<file path="src/rtl/fpm_pkg.sv">
// Shared binary16 constants, flag indices and the stage-1 register record
// for the multiplier normalize/round/pack stage.
package fpm_pkg;

  localparam int EXP_W  = 5;
  localparam int MANT_W = 10;
  localparam int BIAS   = 15;
  localparam int PROD_W = 22;
  localparam int FLAG_W = 3;

  localparam logic [15:0] QNAN    = 16'h7E00;
  localparam logic [14:0] INF_MAG = 15'h7C00;

  // out_flags = {overflow, underflow, inexact}
  localparam int FLG_OVF = 2;
  localparam int FLG_UNF = 1;
  localparam int FLG_INX = 0;

  // exp is the 8-bit two's complement biased exponent after normalization
  typedef struct packed {
    logic              sign;
    logic [7:0]        exp;
    logic [MANT_W-1:0] mant;
    logic              guard;
    logic              sticky;
    logic              zero;
    logic              inf;
    logic              nan;
  } s1_t;

endpackage

</file>
<file path="src/rtl/fpm_normalize_round_if.sv">
// Valid/ready bus between the product adder, the normalize/round stage and
// its consumer. master = upstream/consumer side, slave = the stage itself.
interface fpm_normalize_round_if;
  logic        in_valid;
  logic        in_ready;
  logic        in_sign;
  logic [6:0]  in_exp;
  logic [21:0] in_prod;
  logic        in_zero;
  logic        in_inf;
  logic        in_nan;
  logic        out_valid;
  logic        out_ready;
  logic [15:0] out_result;
  logic [2:0]  out_flags;

  modport master (
    output in_valid, in_sign, in_exp, in_prod, in_zero, in_inf, in_nan, out_ready,
    input  in_ready, out_valid, out_result, out_flags
  );

  modport slave (
    input  in_valid, in_sign, in_exp, in_prod, in_zero, in_inf, in_nan, out_ready,
    output in_ready, out_valid, out_result, out_flags
  );
endinterface

</file>
<file path="src/rtl/fpm_round_rne.sv">
// Round-to-nearest-even on a 10-bit mantissa with guard/sticky; carry_o
// signals overflow into the next binade (mantissa wraps to zero).
module fpm_round_rne
  import fpm_pkg::*;
(
  input  logic [MANT_W-1:0] mant_i,
  input  logic              guard_i,
  input  logic              sticky_i,
  output logic [MANT_W-1:0] mant_o,
  output logic              carry_o,
  output logic              inexact_o
);
  logic            inc;
  logic [MANT_W:0] sum;

  always_comb begin
    inc       = guard_i & (sticky_i | mant_i[0]);
    sum       = {1'b0, mant_i} + {{MANT_W{1'b0}}, inc};
    mant_o    = sum[MANT_W-1:0];
    carry_o   = sum[MANT_W];
    inexact_o = guard_i | sticky_i;
  end
endmodule

</file>
<file path="src/rtl/fpm_normalize_round.sv">
// Normalize/round/pack stage of the binary16 multiplier, 2-stage valid/ready.
// Define FPM_SUBNORMAL_EN for gradual underflow; otherwise tiny results flush to zero.
module fpm_normalize_round
  import fpm_pkg::*;
(
  input  logic                 clk,
  input  logic                 rst,
  fpm_normalize_round_if.slave io
);
  s1_t         s1_d, s1_q, s1_in;
  logic        s1_valid_d, s1_valid_q;
  logic        s2_valid_d, s2_valid_q;
  logic [15:0] out_result_d, out_result_q;
  logic [2:0]  out_flags_d, out_flags_q;

  logic        s2_load, s1_adv, in_ready_c;
  logic [15:0] res_c;
  logic [2:0]  flg_c;
  logic signed [8:0] exp_rnd;

  logic [MANT_W-1:0] rn_mant;
  logic              rn_carry, rn_inx;

  // ---------------- handshake ----------------
  always_comb begin
    s2_load    = !s2_valid_q || io.out_ready;
    s1_adv     = s1_valid_q && s2_load;
    in_ready_c = !s1_valid_q || s1_adv;
  end

  assign io.in_ready   = in_ready_c;
  assign io.out_valid  = s2_valid_q;
  assign io.out_result = out_result_q;
  assign io.out_flags  = out_flags_q;

  // ---------------- stage 1: normalize ----------------
  always_comb begin
    s1_in.sign = io.in_sign;
    s1_in.zero = io.in_zero;
    s1_in.inf  = io.in_inf;
    s1_in.nan  = io.in_nan;
    if (io.in_prod[21]) begin
      s1_in.mant   = io.in_prod[20:11];
      s1_in.guard  = io.in_prod[10];
      s1_in.sticky = |io.in_prod[9:0];
      s1_in.exp    = {io.in_exp[6], io.in_exp} + 8'd1;
    end else begin
      s1_in.mant   = io.in_prod[19:10];
      s1_in.guard  = io.in_prod[9];
      s1_in.sticky = |io.in_prod[8:0];
      s1_in.exp    = {io.in_exp[6], io.in_exp};
    end
  end

  always_comb begin
    s1_valid_d = in_ready_c ? io.in_valid : s1_valid_q;
    s1_d       = (io.in_valid && in_ready_c) ? s1_in : s1_q;
  end

  // ---------------- stage 2: round / pack ----------------
  fpm_round_rne u_rne_norm (
    .mant_i    (s1_q.mant),
    .guard_i   (s1_q.guard),
    .sticky_i  (s1_q.sticky),
    .mant_o    (rn_mant),
    .carry_o   (rn_carry),
    .inexact_o (rn_inx)
  );

`ifdef FPM_SUBNORMAL_EN
  // Denormalize by (1 - exp). The first position of the shift moves the guard
  // straight into sticky, so shift {1,mant} by the remaining (sh - 1).
  logic signed [8:0]  sh_full;
  logic [3:0]         sh_m1;
  logic [MANT_W:0]    sub_v, sub_sft;
  logic               sub_lost;
  logic [MANT_W-1:0]  sub_mant;
  logic               sub_carry, sub_inx;

  always_comb begin
    sh_full  = 9'sd1 - $signed({s1_q.exp[7], s1_q.exp});
    sh_m1    = (sh_full > 9'sd12) ? 4'd11 : 4'(sh_full[3:0] - 4'd1);
    sub_v    = {1'b1, s1_q.mant};
    sub_sft  = sub_v >> sh_m1;
    sub_lost = s1_q.guard | (|(sub_v & ~(11'h7FF << sh_m1)));
  end

  fpm_round_rne u_rne_sub (
    .mant_i    (sub_sft[MANT_W:1]),
    .guard_i   (sub_sft[0]),
    .sticky_i  (s1_q.sticky | sub_lost),
    .mant_o    (sub_mant),
    .carry_o   (sub_carry),
    .inexact_o (sub_inx)
  );
`endif

  always_comb begin
    res_c   = 16'h0000;
    flg_c   = '0;
    exp_rnd = $signed({s1_q.exp[7], s1_q.exp}) + $signed({8'd0, rn_carry});
    if (s1_q.nan) begin
      res_c = QNAN;
    end else if (s1_q.inf) begin
      res_c = {s1_q.sign, INF_MAG};
    end else if (s1_q.zero) begin
      res_c = {s1_q.sign, 15'h0000};
    end else if ($signed(s1_q.exp) <= 8'sd0) begin
`ifdef FPM_SUBNORMAL_EN
      // a carry here lands in the hidden bit: smallest normal, exponent field 1
      res_c          = {s1_q.sign, 4'd0, sub_carry, sub_mant};
      flg_c[FLG_UNF] = sub_inx & ~sub_carry;
      flg_c[FLG_INX] = sub_inx;
`else
      res_c          = {s1_q.sign, 15'h0000};
      flg_c[FLG_UNF] = 1'b1;
      flg_c[FLG_INX] = 1'b1;
`endif
    end else if (exp_rnd >= 9'sd31) begin
      res_c          = {s1_q.sign, INF_MAG};
      flg_c[FLG_OVF] = 1'b1;
      flg_c[FLG_INX] = 1'b1;
    end else begin
      res_c          = {s1_q.sign, exp_rnd[EXP_W-1:0], rn_mant};
      flg_c[FLG_INX] = rn_inx;
    end
  end

  always_comb begin
    s2_valid_d   = s2_load ? s1_valid_q : s2_valid_q;
    out_result_d = s1_adv ? res_c : out_result_q;
    out_flags_d  = s1_adv ? flg_c : out_flags_q;
  end

  always_ff @(posedge clk or posedge rst) begin
    if (rst) begin
      s1_valid_q   <= 1'b0;
      s2_valid_q   <= 1'b0;
      s1_q         <= '0;
      out_result_q <= 16'h0000;
      out_flags_q  <= '0;
    end else begin
      s1_valid_q   <= s1_valid_d;
      s2_valid_q   <= s2_valid_d;
      s1_q         <= s1_d;
      out_result_q <= out_result_d;
      out_flags_q  <= out_flags_d;
    end
  end
endmodule
</file>
<file path="src/flat_wrapper.sv">
// flat-port wrapper written by rule: the top's interface ports become plain ports
module fpm_normalize_round_flat import fpm_pkg::*;
  (clk, rst, io_in_valid, io_in_sign, io_in_exp, io_in_prod, io_in_zero, io_in_inf, io_in_nan, io_out_ready, io_in_ready, io_out_valid, io_out_result, io_out_flags);
  fpm_normalize_round_if io_i ();
  input  logic clk;
  input  logic rst;
  input wire logic [$bits(io_i.in_valid)-1:0] io_in_valid;
  input wire logic [$bits(io_i.in_sign)-1:0] io_in_sign;
  input wire logic [$bits(io_i.in_exp)-1:0] io_in_exp;
  input wire logic [$bits(io_i.in_prod)-1:0] io_in_prod;
  input wire logic [$bits(io_i.in_zero)-1:0] io_in_zero;
  input wire logic [$bits(io_i.in_inf)-1:0] io_in_inf;
  input wire logic [$bits(io_i.in_nan)-1:0] io_in_nan;
  input wire logic [$bits(io_i.out_ready)-1:0] io_out_ready;
  output wire logic [$bits(io_i.in_ready)-1:0] io_in_ready;
  output wire logic [$bits(io_i.out_valid)-1:0] io_out_valid;
  output wire logic [$bits(io_i.out_result)-1:0] io_out_result;
  output wire logic [$bits(io_i.out_flags)-1:0] io_out_flags;
  assign io_i.in_valid = io_in_valid;
  assign io_i.in_sign = io_in_sign;
  assign io_i.in_exp = io_in_exp;
  assign io_i.in_prod = io_in_prod;
  assign io_i.in_zero = io_in_zero;
  assign io_i.in_inf = io_in_inf;
  assign io_i.in_nan = io_in_nan;
  assign io_i.out_ready = io_out_ready;
  assign io_in_ready = io_i.in_ready;
  assign io_out_valid = io_i.out_valid;
  assign io_out_result = io_i.out_result;
  assign io_out_flags = io_i.out_flags;
  fpm_normalize_round u_core (.clk(clk), .rst(rst), .io(io_i));
endmodule
</file>
<file path="config.mk">
export PLATFORM = ihp-sg13g2
export DESIGN_NAME = fpm_normalize_round_flat
export DESIGN_NICKNAME = d
export VERILOG_FILES = /design/src/rtl/fpm_pkg.sv /design/src/rtl/fpm_normalize_round_if.sv /design/src/rtl/fpm_round_rne.sv /design/src/rtl/fpm_normalize_round.sv /design/src/flat_wrapper.sv
export SDC_FILE = /design/constraint.sdc
export NUM_CORES = 1
export LEC_CHECK = 0
export BUFFER_PORTS_ARGS = -buffer_cell sg13g2_buf_2
export CORE_ASPECT_RATIO = 0.6
export CORE_MARGIN = 20
export CORE_UTILIZATION = 60
export CTS_BUF_LIST = sg13g2_buf_4
export DETAILED_ROUTE_END_ITERATION = 12
export PLACE_DENSITY_LB_ADDON = 0.05
export SLEW_MARGIN = 5
export SYNTH_ARGS = -nofsm -noshare
export SYNTH_HDL_FRONTEND = slang
export SYNTH_SLANG_ARGS = --single-unit
</file>
<file path="constraint.sdc">
create_clock -name clk -period 3.1 [get_ports clk]
set_input_delay 0.155 -clock clk [delete_from_list [all_inputs] [get_ports clk]]
set_output_delay 0.155 -clock clk [all_outputs]
set_load 0.1 [all_outputs]
</file>
# [Yosys cells after proc, flatten, opt, wreduce, memory -nomap -nowiden]
# Index checks and enable logic that the tools add are counted.
[totals] reg_bits=45 word_cells=42 input_bits=37 output_inout_bits=21
[classes] magnitude_cmp=2 addsub=3 n_bitwise=3 muxes=14 n_reduce_logical=8
[op_table] op="$mux W15" count=4
[op_table] op="$mux W20" count=1
[op_table] op="$mux W16" count=1
[op_table] op="$add A10 B1 Y11" count=1
[op_table] op="$reduce_or A10 Y1" count=1
[op_table] op="$add A8 B2 Y9" count=1
[op_table] op="$ge A9 B6 Y1 const B" count=1
[op_table] op="$mux W3" count=3
[op_table] op="$reduce_or A9 Y1" count=1
[op_table] op="$add A7 B2 Y8 const B" count=1
[op_table] op="$le A8 B1 Y1 const B" count=1
[op_table] op="$mux W1" count=5
[op_table] op="$logic_and A1 B1 Y1" count=2
[op_table] op="$logic_not A1 Y1" count=2
[op_table] op="$logic_or A1 B1 Y1" count=2
[op_table] op="$or A1 B1 Y1" count=2
[op_table] op="$and A1 B1 Y1" count=1

# [Depth between registers and ports, before layout]
# Gate-level depths: netlist of run 1.
[logic_depth] depth_word=10 depth_mapped=7 ltp_nobuf=5

# [Modules after synthesis]
# Synthesis of run 1 repeated with hierarchy kept, for this count alone.
[hier_totals] hier_cells=260 hier_area_um2=4223.9
[modules_own_cells] module="fpm_normalize_round" cells_per_inst=233 area_each_um2=3919.1 n_inst=1 seq_area_each_um2=2204.5
[modules_own_cells] module="fpm_round_rne" cells_per_inst=27 area_each_um2=304.8 n_inst=1 seq_area_each_um2=0.0

# [Worst setup path before layout of run 1]
# Ideal clock, no wire load.
[synth_timing] kind="reg-to-reg" start="register u_core.s2_valid_q, in the netlist u_core.io.out_valid" end="register u_core.s1_q[2] (netlist bit)" setup_slack_ns=0.999 path_stages_with_launch=6 t_required_ns=2.978 period_less_slack_ns=2.101 arrival_time_ns=1.980 n_path_buf=2 setup_ns=0.122 cell_sequence="dfrbpq_1 nand3b_1 nand2_1 buf_1 buf_1 mux2_1"
[synth_via] elab_chain_cells=5
[synth_rtl] element="from (decl)" line="fpm_normalize_round.sv:12" rtl="logic s2_valid_d, s2_valid_q;"
[synth_rtl] element="from (signal assigned)" line="fpm_normalize_round.sv:144" rtl="s2_valid_q <= s2_valid_d;"
[synth_rtl] element="$logic_not A1 Y1" line="fpm_normalize_round.sv:26" rtl="s2_load = !s2_valid_q || io.out_ready;"
[synth_rtl] element="$logic_or A1 B1 Y1" line="fpm_normalize_round.sv:26"
[synth_rtl] element="$logic_and A1 B1 Y1" line="fpm_normalize_round.sv:27" rtl="s1_adv = s1_valid_q && s2_load;"
[synth_rtl] element="$logic_or A1 B1 Y1" line="fpm_normalize_round.sv:28" rtl="in_ready_c = !s1_valid_q || s1_adv;"
[synth_rtl] element="via io_in_ready" line="flat_wrapper.sv:15" rtl="output wire logic [$bits(io_i.in_ready)-1:0] io_in_ready;"
[synth_rtl] element="$logic_and A1 B1 Y1" line="fpm_normalize_round.sv:57" rtl="s1_d = (io.in_valid && in_ready_c) ? s1_in : s1_q;"
[synth_rtl] element="to (signal assigned)" line="fpm_normalize_round.sv:139" rtl="s1_q <= '0;"
[synth_rtl] element="to (signal assigned)" line="fpm_normalize_round.sv:145" rtl="s1_q <= s1_d;"
[synth_rtl] element="to (decl)" line="fpm_normalize_round.sv:10" rtl="s1_t s1_d, s1_q, s1_in;"
# The timed path passes the listed nets, and every way through them passes these cells.
# A chain may end at the register's enable or synchronous reset.

# [Final worst setup path of run 1]
[layout_timing] start="register u_core.s1_q[4] (netlist bit)" end="register u_core.out_result_q[8], in the netlist u_core.io.out_result[8]"
[layout_via] elab_chain_cells=9
[layout_rtl] element="$and A1 B1 Y1 *" line="fpm_round_rne.sv:17" rtl="inc = guard_i & (sticky_i | mant_i[0]);"
[layout_rtl] element="$add A10 B1 Y11 *" line="fpm_round_rne.sv:18" rtl="sum = {1'b0, mant_i} + {{MANT_W{1'b0}}, inc};"
[layout_rtl] element="$add A8 B2 Y9" line="fpm_normalize_round.sv:101" rtl="exp_rnd = $signed({s1_q.exp[7], s1_q.exp}) + $signed({8'd0, rn_carry});"
[layout_rtl] element="$ge A9 B6 Y1" line="fpm_normalize_round.sv:119" rtl="end else if (exp_rnd >= 9'sd31) begin"
[layout_rtl] element="$mux W15 *" line="fpm_normalize_round.sv:119"
[layout_rtl] element="$mux W15 *" line="fpm_normalize_round.sv:108" rtl="end else if ($signed(s1_q.exp) <= 8'sd0) begin"
[layout_rtl] element="$mux W15 *" line="fpm_normalize_round.sv:106" rtl="end else if (s1_q.zero) begin"
[layout_rtl] element="$mux W15 *" line="fpm_normalize_round.sv:104" rtl="end else if (s1_q.inf) begin"
[layout_rtl] element="$mux W16 *" line="fpm_normalize_round.sv:102" rtl="if (s1_q.nan) begin"
[layout_rtl] element="to (signal assigned)" line="fpm_normalize_round.sv:146" rtl="out_result_q <= out_result_d;"
[layout_rtl] element="to (decl)" line="fpm_normalize_round.sv:13" rtl="logic [15:0] out_result_d, out_result_q;"
# Mark *: on every way between the ends. The rest lies on a longest branch, timed or not.

==> results summary, run 1 <==
The flow ran to the end, and the final reports show no timing, DRC or antenna violations. The setup slack of the most critical reg-to-reg path is 1.55 ns. Once the floorplan was initialized, standard cells occupied 64.4% of the core. The switching power came out at roughly 360 uW. The maximum root-to-sink buffer count came out at 2.

The number of max-fanout violations in the final report came out at 0. The worst hold path terminates at u_core.s1_valid_q. The placer congestion estimate came out at 0.553. The static power due to leakage came out at 128 nW. After detailed placement, the total cell area comes to between 4000 and 5000 um^2. The die outline height is between 100 and 150 um. STA puts the critical path data required time at 3.20 ns. The net count after synthesis is slightly below 300. Along the worst path, the maximum fanout reaches 8. The destination of the worst register-to-register timing path is u_core.io.out_result[8]. The setup TNS after final layout came out at 0 ns.

In the synthesized netlist, the cells that appear most often are 46 x sg13g2_nand2_1, 45 x sg13g2_dfrbpq_1, 31 x sg13g2_o21ai_1. The number of endpoints failing setup at the final stage is 0. The fraction of the mapped netlist area in simple logic gates is about a fifth.

The antenna diode count is 0. The clock tree root buffer cell is sg13g2_buf_4. The core box area came out at 6500 um^2. The die span in x came out at 148 um.

The count of endpoints failing hold in the final timing report is 0. The total internal power came out at between 1 and 1.5 mW. The first global-routing pass estimated approximately 12000 um of wire. The worst setup path is captured at a flop. The combinational fraction of design power came out at between 10% and 20%. The synthesized netlist cell count came out at 253. The total number of yosys warnings came out at 1.

The number of global-route vias before repair came out at 2028. The share of layout cells above drive strength 1 is between 20% and 30%. In the synthesized netlist, mux cells make up 2.60% of the area. The number of H-tree levels came out at 3. The number of inserted filler cells in the final layout is 302. In this run the most critical hold path is launched from io_in_valid. For this design the ratio of total power to cell area is 292 nW/um^2. The number of register bits inferred by synthesis is 45. The global-route usage over all layers came out at under 10%. TritonCTS built the clock tree.

The worst pin sits at a relative slew slack of roughly 85%. After synthesis, the cell types taking the most area are sg13g2_dfrbpq_1 53%, sg13g2_nand2_1 8.0%, sg13g2_o21ai_1 6.7%, sg13g2_xor2_1 4.5%, sg13g2_a21oi_1 3.3%. The clock-pin slew of the registers on the worst-case setup and hold paths is about 0.05 ns.

The number of top-level design ports is 58. After legalization and detailed placement, the total HPWL measured roughly 6200 um. In this run, the number of DRC markers left after iteration 0 of detailed routing was 84. The worst clock skew came out at 0.00761 ns. The count of max-cap constraint violations came out at 0.

The quantity of hold-fixing buffers added after cts came out at 0. The final wirelength is 7560 um. The share of power burned in registers is roughly 64%. The floorplan has 16 rows. The finished cells cover around 4900 um^2. The number of slew-limit violations in the final report came to 0. After synthesis, the netlist uses 26 different library cells. The period utilization came out at between 40% and 50%. The switching share of total power is around 25%. The detail route stage leaves a number of antenna-violating nets equal to 0. The critical path is of the reg2reg type. The source-to-sink clock delay at the later pin of the worst-skew pair came out at between 0.2 and 0.25 ns. OpenSTA, run right after detailed placement, puts the worst setup slack at roughly 1.6 ns.

The worst setup slack after layout came out at between 1.5 and 2 ns. The total congestion overflow after global routing is 0. sg13g2_nand2_1 is the most common cell in the netlist.

The per-cell via count in the routed design came out at just under 6. The number of detailed-route iterations in the first pass came out at 4. The clock network fraction of design power is between 15 and 20%. The hold-critical path depth is 2. The startpoint identified for the worst register-to-register timing path is u_core.s1_q[4]. The die covers roughly 15000 um^2.

The netlist area before placement is 4190 um^2. The number of tapcells is 0. The tree built by TritonCTS fans out to between 40 and 50 sinks. Post-CTS repair changed the size of 0 cells. The min-delay analysis places its worst path in the category in2reg.

Buffers added to address setup during post-CTS repair amount to 0. The final layout contains 365 nets. The mean instance size in the synthesized netlist came out at 16.5 um^2. The highest ir drop seen on vdd came out at roughly 3.5 mV.

The signal arrival time at the worst endpoint is about 1.7 ns. The fraction of synthesized cell area taken by the top area cell type is a little over half. The element type at the critical path start is a flop. The pin slew with the least headroom to its limit came out at about 0.39 ns. The final period demand of the worst path is ~1.5 ns. After Yosys synthesis, XOR and XNOR cells account for between 7 and 8% of the synthesized area.

In this run the tool buffered the top-level ports with 57 buffer cells. Setup repair after global routing left no endpoint under its margin. By area, the combinational part of the netlist is dominated by simple AND/OR/NAND/NOR gates. Of all cell types, the one taking the most synthesized area is sg13g2_dfrbpq_1. The relative area change from synthesis to final layout came out at 16.7%. The complex-gate fraction of the synthesized area is about an eighth.

The via count came out at about 1900. The worst register-to-register path has a depth of 6. Entering global routing, the biggest net connects 9 pins. For this run, the leading register cell type out of synthesis is sg13g2_dfrbpq_1.

Sequential elements use 52.7% of the synthesized area. The number of clock buffers inserted by TritonCTS came out at 9. The wire length per cell after detailed routing came out at approximately 23 um.

The initial antenna violation count is 0. The DRC violation count after routing is 0. Timing would allow up to 0.646 GHz.
==> worst max path at each step <==
stage | start | to | slack, ns | depth (start not counted)
after floorplan | u_core.io.out_valid | u_core.s1_q[2] | 1.0 | 5
after global placement | u_core.s1_q[4] | u_core.io.out_result[1] | 1.68 | 6
after detailed placement | u_core.s1_q[4] | u_core.io.out_result[8] | 1.57 | 6
after CTS | u_core.s1_q[4] | u_core.io.out_result[8] | 1.56 | 6
after global routing | u_core.s1_q[4] | u_core.io.out_result[8] | 1.41 | 6
final | u_core.s1_q[4] | u_core.io.out_result[8] | 1.55 | 6
==> worst max-delay path, cell delays in order, from the launching register on <==
cell,delay (ns)
sg13g2_dfrbpq_1,0.25
sg13g2_nand4_1,0.36
sg13g2_nor3_2,0.26
sg13g2_a221oi_1,0.20
sg13g2_nand3_1,0.08
sg13g2_buf_1,0.17
sg13g2_o21ai_1,0.10
==> through the flow <==
step | hold WS, ns | utilization, % | instances | total power, mW
2_1_floorplan | 0.252 | - | 253 | 1.13
3_3_place_gp | 0.270 | 72.9 | 317 | 1.20
3_5_place_dp | 0.275 | 72.9 | 317 | 1.21
4_1_cts | 0.0897 | 75.1 | 329 | 1.43
5_1_grt | 0.0834 | 75.1 | 329 | 1.48
6_report | 0.0981 | 75.1 | 329 | 1.43
==> flip-flops by register name, indices dropped and copies added (netlist names) <==
register and cells:
u_core.io.out_flags 3, u_core.io.out_result 16, u_core.io.out_valid 1, u_core.s1_q 24
u_core.s1_valid_q 1
==> layout by cell type (no fill, tap or decap), types with 9 or more instances in the layout <==
cell / n
sg13g2_dfrbpq_1: 45
sg13g2_buf_1: 19
sg13g2_xor2_1: 13
sg13g2_nor2b_1: 11
sg13g2_buf_2: 57
sg13g2_nor2_1: 13
sg13g2_inv_1: 12
sg13g2_o21ai_1: 31
sg13g2_buf_4: 9
sg13g2_nand2_1: 46
sg13g2_a21oi_1: 15
sg13g2_nand3_1: 12
==> layout make-up <==
class                   count  area, um^2  share of cell area, %
clock buffers               9         131                   2.67
clock inverters             3        16.3                  0.334
repair buffers             76         655                   13.4
inverters                   9        49.0                   1.00
flip-flops and latches     45        2200                   45.1
multi-input cells         187        1830                   37.4
==> metal layers <==
metal,track usage (%),share of wire (%),routed length [um],vias up
Metal2,14.8,46,3480,835
Metal1,-,-,-,1047
Metal3,13.1,53,4000,12
Metal4,0,0.87,66,2
Metal5,0,0.17,13,-
==> kinds of logic (layout without fill, tap and decap cells) <==
kind of cell / Yosys count / count (layout)
AND/OR/NAND/NOR: 106 / 106
buffers and inverters: 21 / 97
AO/OA/AOI/OAI: 54 / 54
multiplexers: 6 / 6
XOR/XNOR: 21 / 21
flip-flops: 45 / 45
==> power by group through the flow <==
| stage | logic, mW | clock network [mW] | registers (mW) |
|---|---|---|---|
| after CTS | 0.286 | 0.232 | 0.915 |
| after detailed placement | 0.285 | 0 | 0.924 |
| after global routing | 0.305 | 0.253 | 0.921 |
| after global placement | 0.281 | 0 | 0.920 |
| final | 0.284 | 0.227 | 0.915 |
| after floorplan | 0.106 | 0 | 1.02 |
Power figures use the tool's default switching activity.
==> run 2: changes to the inputs <==
Settings changed: ABC_AREA set to 1, CORE_UTILIZATION 60 to 50.
Clock period 3.1 ns to 1.36 ns, I/O delays scaled along.
==> results summary, run 2 <==
The leading register cell type out of synthesis is sg13g2_dfrbpq_1. The library cell used most frequently in the layout, excluding fill and tap cells, is sg13g2_buf_2. The maximum cell stage delay along the critical path is between 0.15 and 0.2 ns. STA puts the critical path data required time at 1.47 ns. In the post-synthesis netlist, the biggest area contributors are sg13g2_dfrbpq_1 51%, sg13g2_nor2_1 7.4%, sg13g2_nand2_1 7.2%, sg13g2_inv_1 6.8%, sg13g2_o21ai_1 5.7%. The maximum root-to-sink buffer count came out at 2. The cell count after synthesis came out at between 300 and 400.

The switching share of total power came out at 28.1%. The xor-xnor portion of the synthesized cell area came out at between 1.5 and 2%. The most numerous cell on the critical path is sg13g2_nor3_2. The fraction of synthesized cell area taken by the top area cell type came out at 51.0%. The cell with the largest stage delay on the worst path is sg13g2_dfrbpq_1.

The final net count came out at around 460. The floorplan step defined a core boundary enclosing ~8000 um^2. The later pin in the worst-skew pair is clocked with a latency of about 0.23 ns. The setup slack of the most critical reg-to-reg path came out at -0.19 ns. The pin slew with the least headroom to its limit came out at between 0.2 and 0.25 ns. The period utilization came out at 114%. The total congestion overflow after global routing came out at 0. u_core.s1_q holds more flip-flops than any other register.

The worst hold path passes through 2 cells. The worst setup slack after layout came out at -0.186 ns. The final design area excluding fillers is approximately 5400 um^2.

The Metal2 global-route usage came out at roughly 14%. The number of cell rows came out at 18. The highest ir drop seen on vdd is between 9 and 10 mV. The destination of the worst register-to-register timing path is u_core.io.out_result[14]. Of the cells placed in the final design, the portion with a size suffix greater than 1 is a little under a quarter. The initial antenna violation count came out at 0. The multiplexer fraction of the synthesized cell area is under 10%. The first global-routing pass estimated between 10000 and 15000 um of wire. The critical path is of the reg2reg type.

After detailed routing, the wire length on Metal2 is 3760 um. The per-cell via count in the routed design is between 5 and 6. The post-route total power came out at roughly 3.5 mW. Wires add up to between 8000 and 9000 um. In this run, synthesis produced a sequential element count of between 40 and 50. Clock tree synthesis inserted a total of 9 buffers. The Metal3 track demand over resource in global routing came out at 13.5%. The DRC violation count after routing came out at 0. The wire-length estimate of the detail-placed layout is approximately 7000 um.

Among all cell types in the netlist, the one instantiated most often is sg13g2_inv_1. The sequential-to-total area share from yosys stat came out at about half. Traced cell by cell, the critical path runs through inv_1 > nor3_2 > nand4_1 > nor3_2 > nand4_1 > nor3_2 > nand3_1 > nand2_2 > nand2_2 > buf_2 > nand3_1 > nand2_1 > a21oi_1.

The clock tree root buffer cell is sg13g2_buf_4. The sequential cell area in the final layout came out at 2210 um^2. Setup repair after global routing could not meet its margin everywhere.

The final antenna-violating net count came out at 0. The commonest cells after synthesis are 54 x sg13g2_inv_1, 45 x sg13g2_dfrbpq_1, 44 x sg13g2_nor2_1. The detailed router's first-iteration violation count came out at 89.

The number of global-route vias before repair came out at approximately 2400. For this design the static power due to leakage is 192 nW. Leaving out fill and tap cells, the most frequent cells in the layout are 67 x sg13g2_buf_2, 61 x sg13g2_inv_1, 47 x sg13g2_buf_1.

The depth of the worst register-to-register path is 13. The power per unit of standard cell area is 648 nW/um^2. The switching power came out at ~990 uW. The total internal power is 2.53 mW.

In this design, the largest share of critical-path delay is due to simple AND/OR/NAND/NOR gates. The total of buffers placed on input and output ports is between 50 and 60. The main combinational cell family by area after synthesis is simple AND/OR/NAND/NOR gates. The checks that failed: negative setup slack. The count of max-cap constraint violations is 0. The antenna diode count came out at 0.

The startpoint of the lowest-slack hold path is io_in_nan. Summed over all nets, wire length on Metal3 after detailed routing comes to about 4700 um. Dividing the detail-routed wire length by the instance count gives around 20 um. The complex-gate fraction of the synthesized area came out at a little under an eighth. The die span in x is around 160 um. The number of tapcells came out at 0.

TritonCTS built the clock tree. The reg-to-reg critical path startpoint is u_core.s1_q[6]. For this run, the number of Yosys warnings is 1. The via count came out at 2249.

The critical path contains buffers and inverters numbering 2 combined. The count of endpoints failing hold in the final timing report is 0. The cell area that synthesis handed to floorplanning was ~4300 um^2. The number of H-tree levels came out at 3. The pin count of the biggest net entering global routing came out at 9.

STA puts the critical path data arrival time at 1.65 ns. The fraction of the mapped netlist area in simple logic gates is 24.6%. The clock sink count came out at between 40 and 50. At the placement stage, the worst setup path has a slack of -0.162 ns. The area occupied by multi-input gates is approximately 1800 um^2. The worst hold path terminates at u_core.s1_q[0]. Once the floorplan was initialized, standard cells occupied 53.2% of the core. The flow ran to the end, but the final reports show violations. The area of the die is ~18000 um^2. On the final layout, the worst clock skew is about 0.0063 ns. Measured against its own limit, the worst slew margin works out to between 90 and 100%.

The area after detailed placement is ~5200 um^2. Setup violations remaining at the end of the flow were counted as 17. The worst setup path is captured at a flop. In this run the mean area of a mapped cell was between 10 and 15 um^2. The number of slew-limit violations in the final report came to 0.

The routed length on Metal4 came out at 137 um. The number of top-level design ports came out at 58. The flip-flop count of the largest register, all copies and words added came out at 24. The top fanout value on the critical path is 4. The net count after synthesis is 341. The highest clock rate came out at ~0.65 GHz. The layout has roughly 440 filler cells. The path class of the lowest-slack min-delay path is in2reg. The Metal4 track demand over resource in global routing came out at 0%. The number of unique standard cell types used by synthesis came out at 25. The clock network fraction of design power is 15.5%. Summed over all instances, the cell type with the most area after synthesis is sg13g2_dfrbpq_1. The number of max-fanout violations in the final report is 0.

The first TritonRoute pass finished after 4 iterations. The most critical setup path has its startpoint at u_core.s1_q[6]. The final period demand of the worst path came out at 1.55 ns. The die outline height is 112 um. The relative area change from synthesis to final layout came out at 25.7%. The global routing stage identified its most utilized layer as Metal2. The clock-pin slew of the registers on the worst-case setup and hold paths is 0.05 ns. The placer congestion estimate came out at between 0.5 and 0.6. The combinational fraction of design power is between 20% and 30%.

The share of power burned in registers came out at between 50% and 60%. The global-route usage over all layers came out at roughly 6.8%. STA classifies the critical path startpoint as a flop.
[run 2: cell count changes after synthesis, moves of 3 or more]
| cell | delta |
|---|---|
| sg13g2_a221oi_1 | -6 |
| sg13g2_nand2_2 | +3 |
| sg13g2_nor3_1 | +4 |
| sg13g2_xnor2_1 | -4 |
| sg13g2_inv_1 | +45 |
| sg13g2_nand2_1 | -3 |
| sg13g2_nor2b_1 | -8 |
| sg13g2_nor2_1 | +31 |
| sg13g2_a22oi_1 | +3 |
| sg13g2_a21oi_1 | +7 |
| sg13g2_xor2_1 | -12 |
| sg13g2_o21ai_1 | -4 |
[run 2: worst reg2reg max path, stage delays in order, from the launching register on]
cell,delay [ns]
sg13g2_dfrbpq_1,0.19
sg13g2_inv_1,0.05
sg13g2_nor3_2,0.10
sg13g2_nand4_1,0.17
sg13g2_nor3_2,0.12
sg13g2_nand4_1,0.17
sg13g2_nor3_2,0.13
sg13g2_nand3_1,0.11
sg13g2_nand2_2,0.05
sg13g2_nand2_2,0.06
sg13g2_buf_2,0.10
sg13g2_nand3_1,0.05
sg13g2_nand2_1,0.06
sg13g2_a21oi_1,0.07
[run 2: how the worst max path moves through the flow]
stage          slack [ns]                       end  cells after the start
6_report            -0.19  u_core.io.out_result[14]                     13
5_1_grt             -0.35  u_core.io.out_result[14]                     13
3_5_place_dp        -0.16   u_core.io.out_result[0]                     14
3_3_place_gp        -0.12  u_core.io.out_result[14]                     13
4_1_cts             -0.16  u_core.io.out_result[14]                     13
2_1_floorplan       -0.37           u_core.s1_q[14]                      4
[run 2: cells by family (layout without fill, tap and decap cells)]
kind of cell / Yosys count / count (layout)
AO/OA/AOI/OAI: 55 / 55
multiplexers: 6 / 6
XOR/XNOR: 5 / 5
AND/OR/NAND/NOR: 130 / 130
flip-flops: 45 / 45
buffers and inverters: 63 / 185
[run 2: final cells by class]
class,instances,share of cell area (%)
Multi-Input combinational cell,196,33.2
Timing Repair Buffer,114,17.5
Clock inverter,7,0.701
Inverter,55,5.54
Clock buffer,9,2.40
Sequential cell,45,40.7
[run 2: stage by stage]
stage / TNS, ns / utilization [%] / cells / hold WS, ns
after detailed placement: -2.10 / 63.5 / 403 / 0.263
after floorplan: -11.54 / - / 304 / 0.199
final: -2.63 / 66.8 / 426 / 0.0326
after CTS: -2.29 / 66.6 / 424 / 0.0205
after global placement: -1.26 / 63.5 / 403 / 0.262
after global routing: -5.38 / 66.8 / 426 / -0.000745
[run 2: repair_timing]
action / 4_1_cts / 5_1_grt
hold buffers: 0 / 0
hold endpoints to repair: 0 / 0
gates resized for setup: 13 / 3
endpoints found under the setup margin: 17 / 17
setup buffers: 5 / 2
pin swaps: 1 / 0
[run 2: power by group through the flow]
| stage | combinational (mW) | sequential [mW] | clock [mW] |
|---|---|---|---|
| final | 0.880 | 2.10 | 0.544 |
| after global routing | 0.959 | 2.12 | 0.613 |
| after CTS | 0.878 | 2.10 | 0.558 |
| after detailed placement | 0.864 | 2.12 | 0 |
| after global placement | 0.855 | 2.12 | 0 |
| after floorplan | 0.311 | 2.41 | 0 |
[run 2: metal layers]
metal	vias up	part of all wire, %
Metal4	0	1.6
Metal3	30	55
Metal5	-	0
Metal1	1238	-
Metal2	981	44
==> run 3: changes to the inputs <==
Settings changed: BUFFER_PORTS_ARGS -buffer_cell sg13g2_buf_2 to -buffer_cell sg13g2_buf_1, CTS_CLUSTER_DIAMETER set to 50.
==> results summary, run 3 (synthesis gave the netlist of run 2 again) <==
The register with the most flip-flops in the final layout is u_core.s1_q. The highest clock rate is roughly 0.65 GHz. The static power due to leakage is approximately 200 nW. The via count came out at between 2000 and 2500. The placement-stage worst setup slack came out at -0.136 ns. In this design, the critical path's most frequently occurring cell is sg13g2_nor3_2.

At the pin with the least slew margin, the transition time is between 0.4 and 0.5 ns. Measured along the y axis, the die boundary spans between 100 and 150 um. The clock-pin slew of the registers on the worst-case setup and hold paths is roughly 0.05 ns. The number of top-level design ports came out at 58. The register with the most flip-flops in the layout has 24 of them. The count of placed standard cells in the final layout, fillers left out came out at ~420.

TritonCTS built the clock tree. The maximum cell stage delay along the critical path is roughly 0.21 ns. The per-cell via count in the routed design came out at ~5.2. The final antenna-violating net count came out at 0.

Entering global routing, the biggest net connects 9 pins. The antenna diode count came out at 0. The post-route total power came out at ~3.5 mW. The global-route wire length before repair is 13600 um. The number of global-route vias before repair was between 2000 and 2500. The number of detailed-route iterations in the first pass came out at 4.

The required arrival time at the worst endpoint came out at roughly 1.5 ns. The core box area is ~8000 um^2. The flow ran to the end, but the final reports show violations.

The most common library cell in the layout ignoring fill and taps is sg13g2_buf_1. In this run, the number of DRC markers left after iteration 0 of detailed routing was 69. The count of max-cap constraint violations is 0. In this run the worst path has a maximum fanout of 3. The critical path class is reg2reg.

The cell with the largest stage delay on the worst path is sg13g2_dfrbpq_2. The final period demand of the worst path is between 1.5 and 2 ns. For this block, the routed nets add up to around 8600 um of wire. The tightest slew margin relative to the limit came out at 82.7%. The global-route usage over all layers is slightly below 7%. The worst setup slack after layout is -0.187 ns. The element type at the critical path start is a flop. The clock sink count came out at between 40 and 50. The critical path endpoint category is a flop. The checks that failed: negative setup slack. The number of clock buffers added by TritonCTS is 9. The kind of cell with the highest combined delay along the critical path is simple AND/OR/NAND/NOR gates. The number of H-tree levels is 3. The DRC violation count after routing came out at 0. The number of tapcells came out at 0. The initial antenna violation count was 0. The setup TNS after final layout is -2.86 ns. In the layout the commonest cells are 103 x sg13g2_buf_1, 59 x sg13g2_inv_1, 42 x sg13g2_nor2_1. The number of placed cells counting well taps is 403. Global routing finished with a remaining overflow of 0.

The cell sitting at the root of the clock tree is a sg13g2_buf_4. The share of layout cells above drive strength 1 came out at a little under an eighth. The number of buffer and inverter instances along the worst setup path came out at 2.

The die span in x came out at 160 um. Compared with the post-synthesis result, the final layout area differs by 24.4%. The path class of the tightest hold or removal check is in2reg. The worst clock skew came out at ~0.0097 ns.

Port buffering added 57 buffers. The maximum root-to-sink buffer count came out at 2. The effective utilization at floorplan is 53.2%. The number of inserted filler cells in the final layout is approximately 430. The number of cell rows is 18.

The number of max-fanout violations in the final report is 0. The number of slew-limit violations in the final report is 0. After clock tree synthesis, the flow added hold-fix buffers numbering 0. The count of endpoints failing hold in the final timing report is 0. The worst-case hold slack came out at just under 0.03 ns. The placer congestion estimate came out at 0.559. The period utilization came out at 114%.

Setup repair after global routing could not meet its margin everywhere. The share of the core filled with cells in the final layout came out at 66.2%. The area of the die is ~18000 um^2. The number of endpoints failing setup at the final stage is 17. The highest ir drop seen on vdd came out at 13.0 mV.

The final design area excluding fillers is between 5000 and 6000 um^2. After detailed routing, the average wire length per cell comes to just over 20 um. Walking the worst path, the cells encountered are inv_4 > nor3_2 > nand4_1 > nor3_2 > nand4_1 > nor3_2 > nand3_1 > nand2_2 > buf_1 > a21oi_2 > nor2_2 > nor2_2 > nor2_1.

The power per unit of standard cell area is approximately 650 nW/um^2. The area after detailed placement is 5090 um^2. At the end of the flow, the number of nets in the layout was between 400 and 500. Summed over all nets, the half-perimeter wirelength after detailed placement is ~6900 um. STA puts the critical path data arrival time at approximately 1.7 ns.

The source-to-sink clock delay at the later pin of the worst-skew pair came out at roughly 0.24 ns.
-- run 3: changes by cell type in the layout (fill, tap and decap cells not counted) --
| cell | before | now |
|---|---|---|
| sg13g2_a21oi_2 | 2 | 3 |
| sg13g2_buf_2 | 67 | 5 |
| sg13g2_dfrbpq_2 | 3 | 4 |
| sg13g2_buf_8 | 0 | 2 |
| sg13g2_nand2_1 | 32 | 29 |
| sg13g2_inv_1 | 61 | 59 |
| sg13g2_buf_4 | 9 | 11 |
| sg13g2_a21oi_1 | 21 | 20 |
| sg13g2_nor2_1 | 44 | 42 |
| sg13g2_buf_1 | 47 | 103 |
| sg13g2_dfrbpq_1 | 42 | 41 |
| sg13g2_inv_4 | 0 | 1 |
| sg13g2_nand2_2 | 14 | 17 |
| sg13g2_nor2_2 | 0 | 2 |
-- run 3: area by class of cell --
class                   count  area [um^2]  area share (%)
flip-flops and latches     45         2210            41.1
clock buffers               9          131            2.43
multi-input cells         196         1830            34.0
clock inverters             6         32.7           0.607
repair buffers            112          869            16.1
inverters                  55          307            5.70
-- run 3: path summary, 6_finish.rpt --
check,to,slack (ns),startpoint,cells after the start
max in group asynchronous,u_core.io.out_flags[2],0.81,rst,4
min reg2reg,u_core.io.out_flags[1],0.30,u_core.io.out_flags[1],2
min in group asynchronous,u_core.s1_q[10],0.20,rst,2
max,u_core.io.out_result[10],-0.19,u_core.s1_q[6],13
max reg2reg,u_core.io.out_result[10],-0.19,u_core.s1_q[6],13
min,u_core.s1_q[0],0.03,io_in_nan,2
-- run 3: repair_timing --
item                       CTS  global route
setup endpoints to repair   17            17
pin swaps                    0             3
gates resized for setup     14             8
setup buffers                4             1
-- run 3: worst reg2reg max path: stages (launching register included) --
cell,delay [ns]
sg13g2_dfrbpq_2,0.21
sg13g2_inv_4,0.03
sg13g2_nor3_2,0.09
sg13g2_nand4_1,0.15
sg13g2_nor3_2,0.11
sg13g2_nand4_1,0.16
sg13g2_nor3_2,0.15
sg13g2_nand3_1,0.13
sg13g2_nand2_2,0.06
sg13g2_buf_1,0.08
sg13g2_a21oi_2,0.07
sg13g2_nor2_2,0.08
sg13g2_nor2_2,0.04
sg13g2_nor2_1,0.05
-- run 3: power by group --
group	total (mW)	switching, mW	internal (mW)
sequential	2.10	0.0797	2.02
combinational	0.864	0.627	0.236
clock	0.564	0.307	0.257
total	3.52	1.01	2.51
-- run 3: per-layer routing --
metal / wire, um / vias to the layer above / track usage, %
Metal4: 60 / 0 / 0
Metal3: 4760 / 14 / 13.3
Metal5: 0 / - / 0
Metal1: - / 1235 / -
Metal2: 3780 / 957 / 13.6
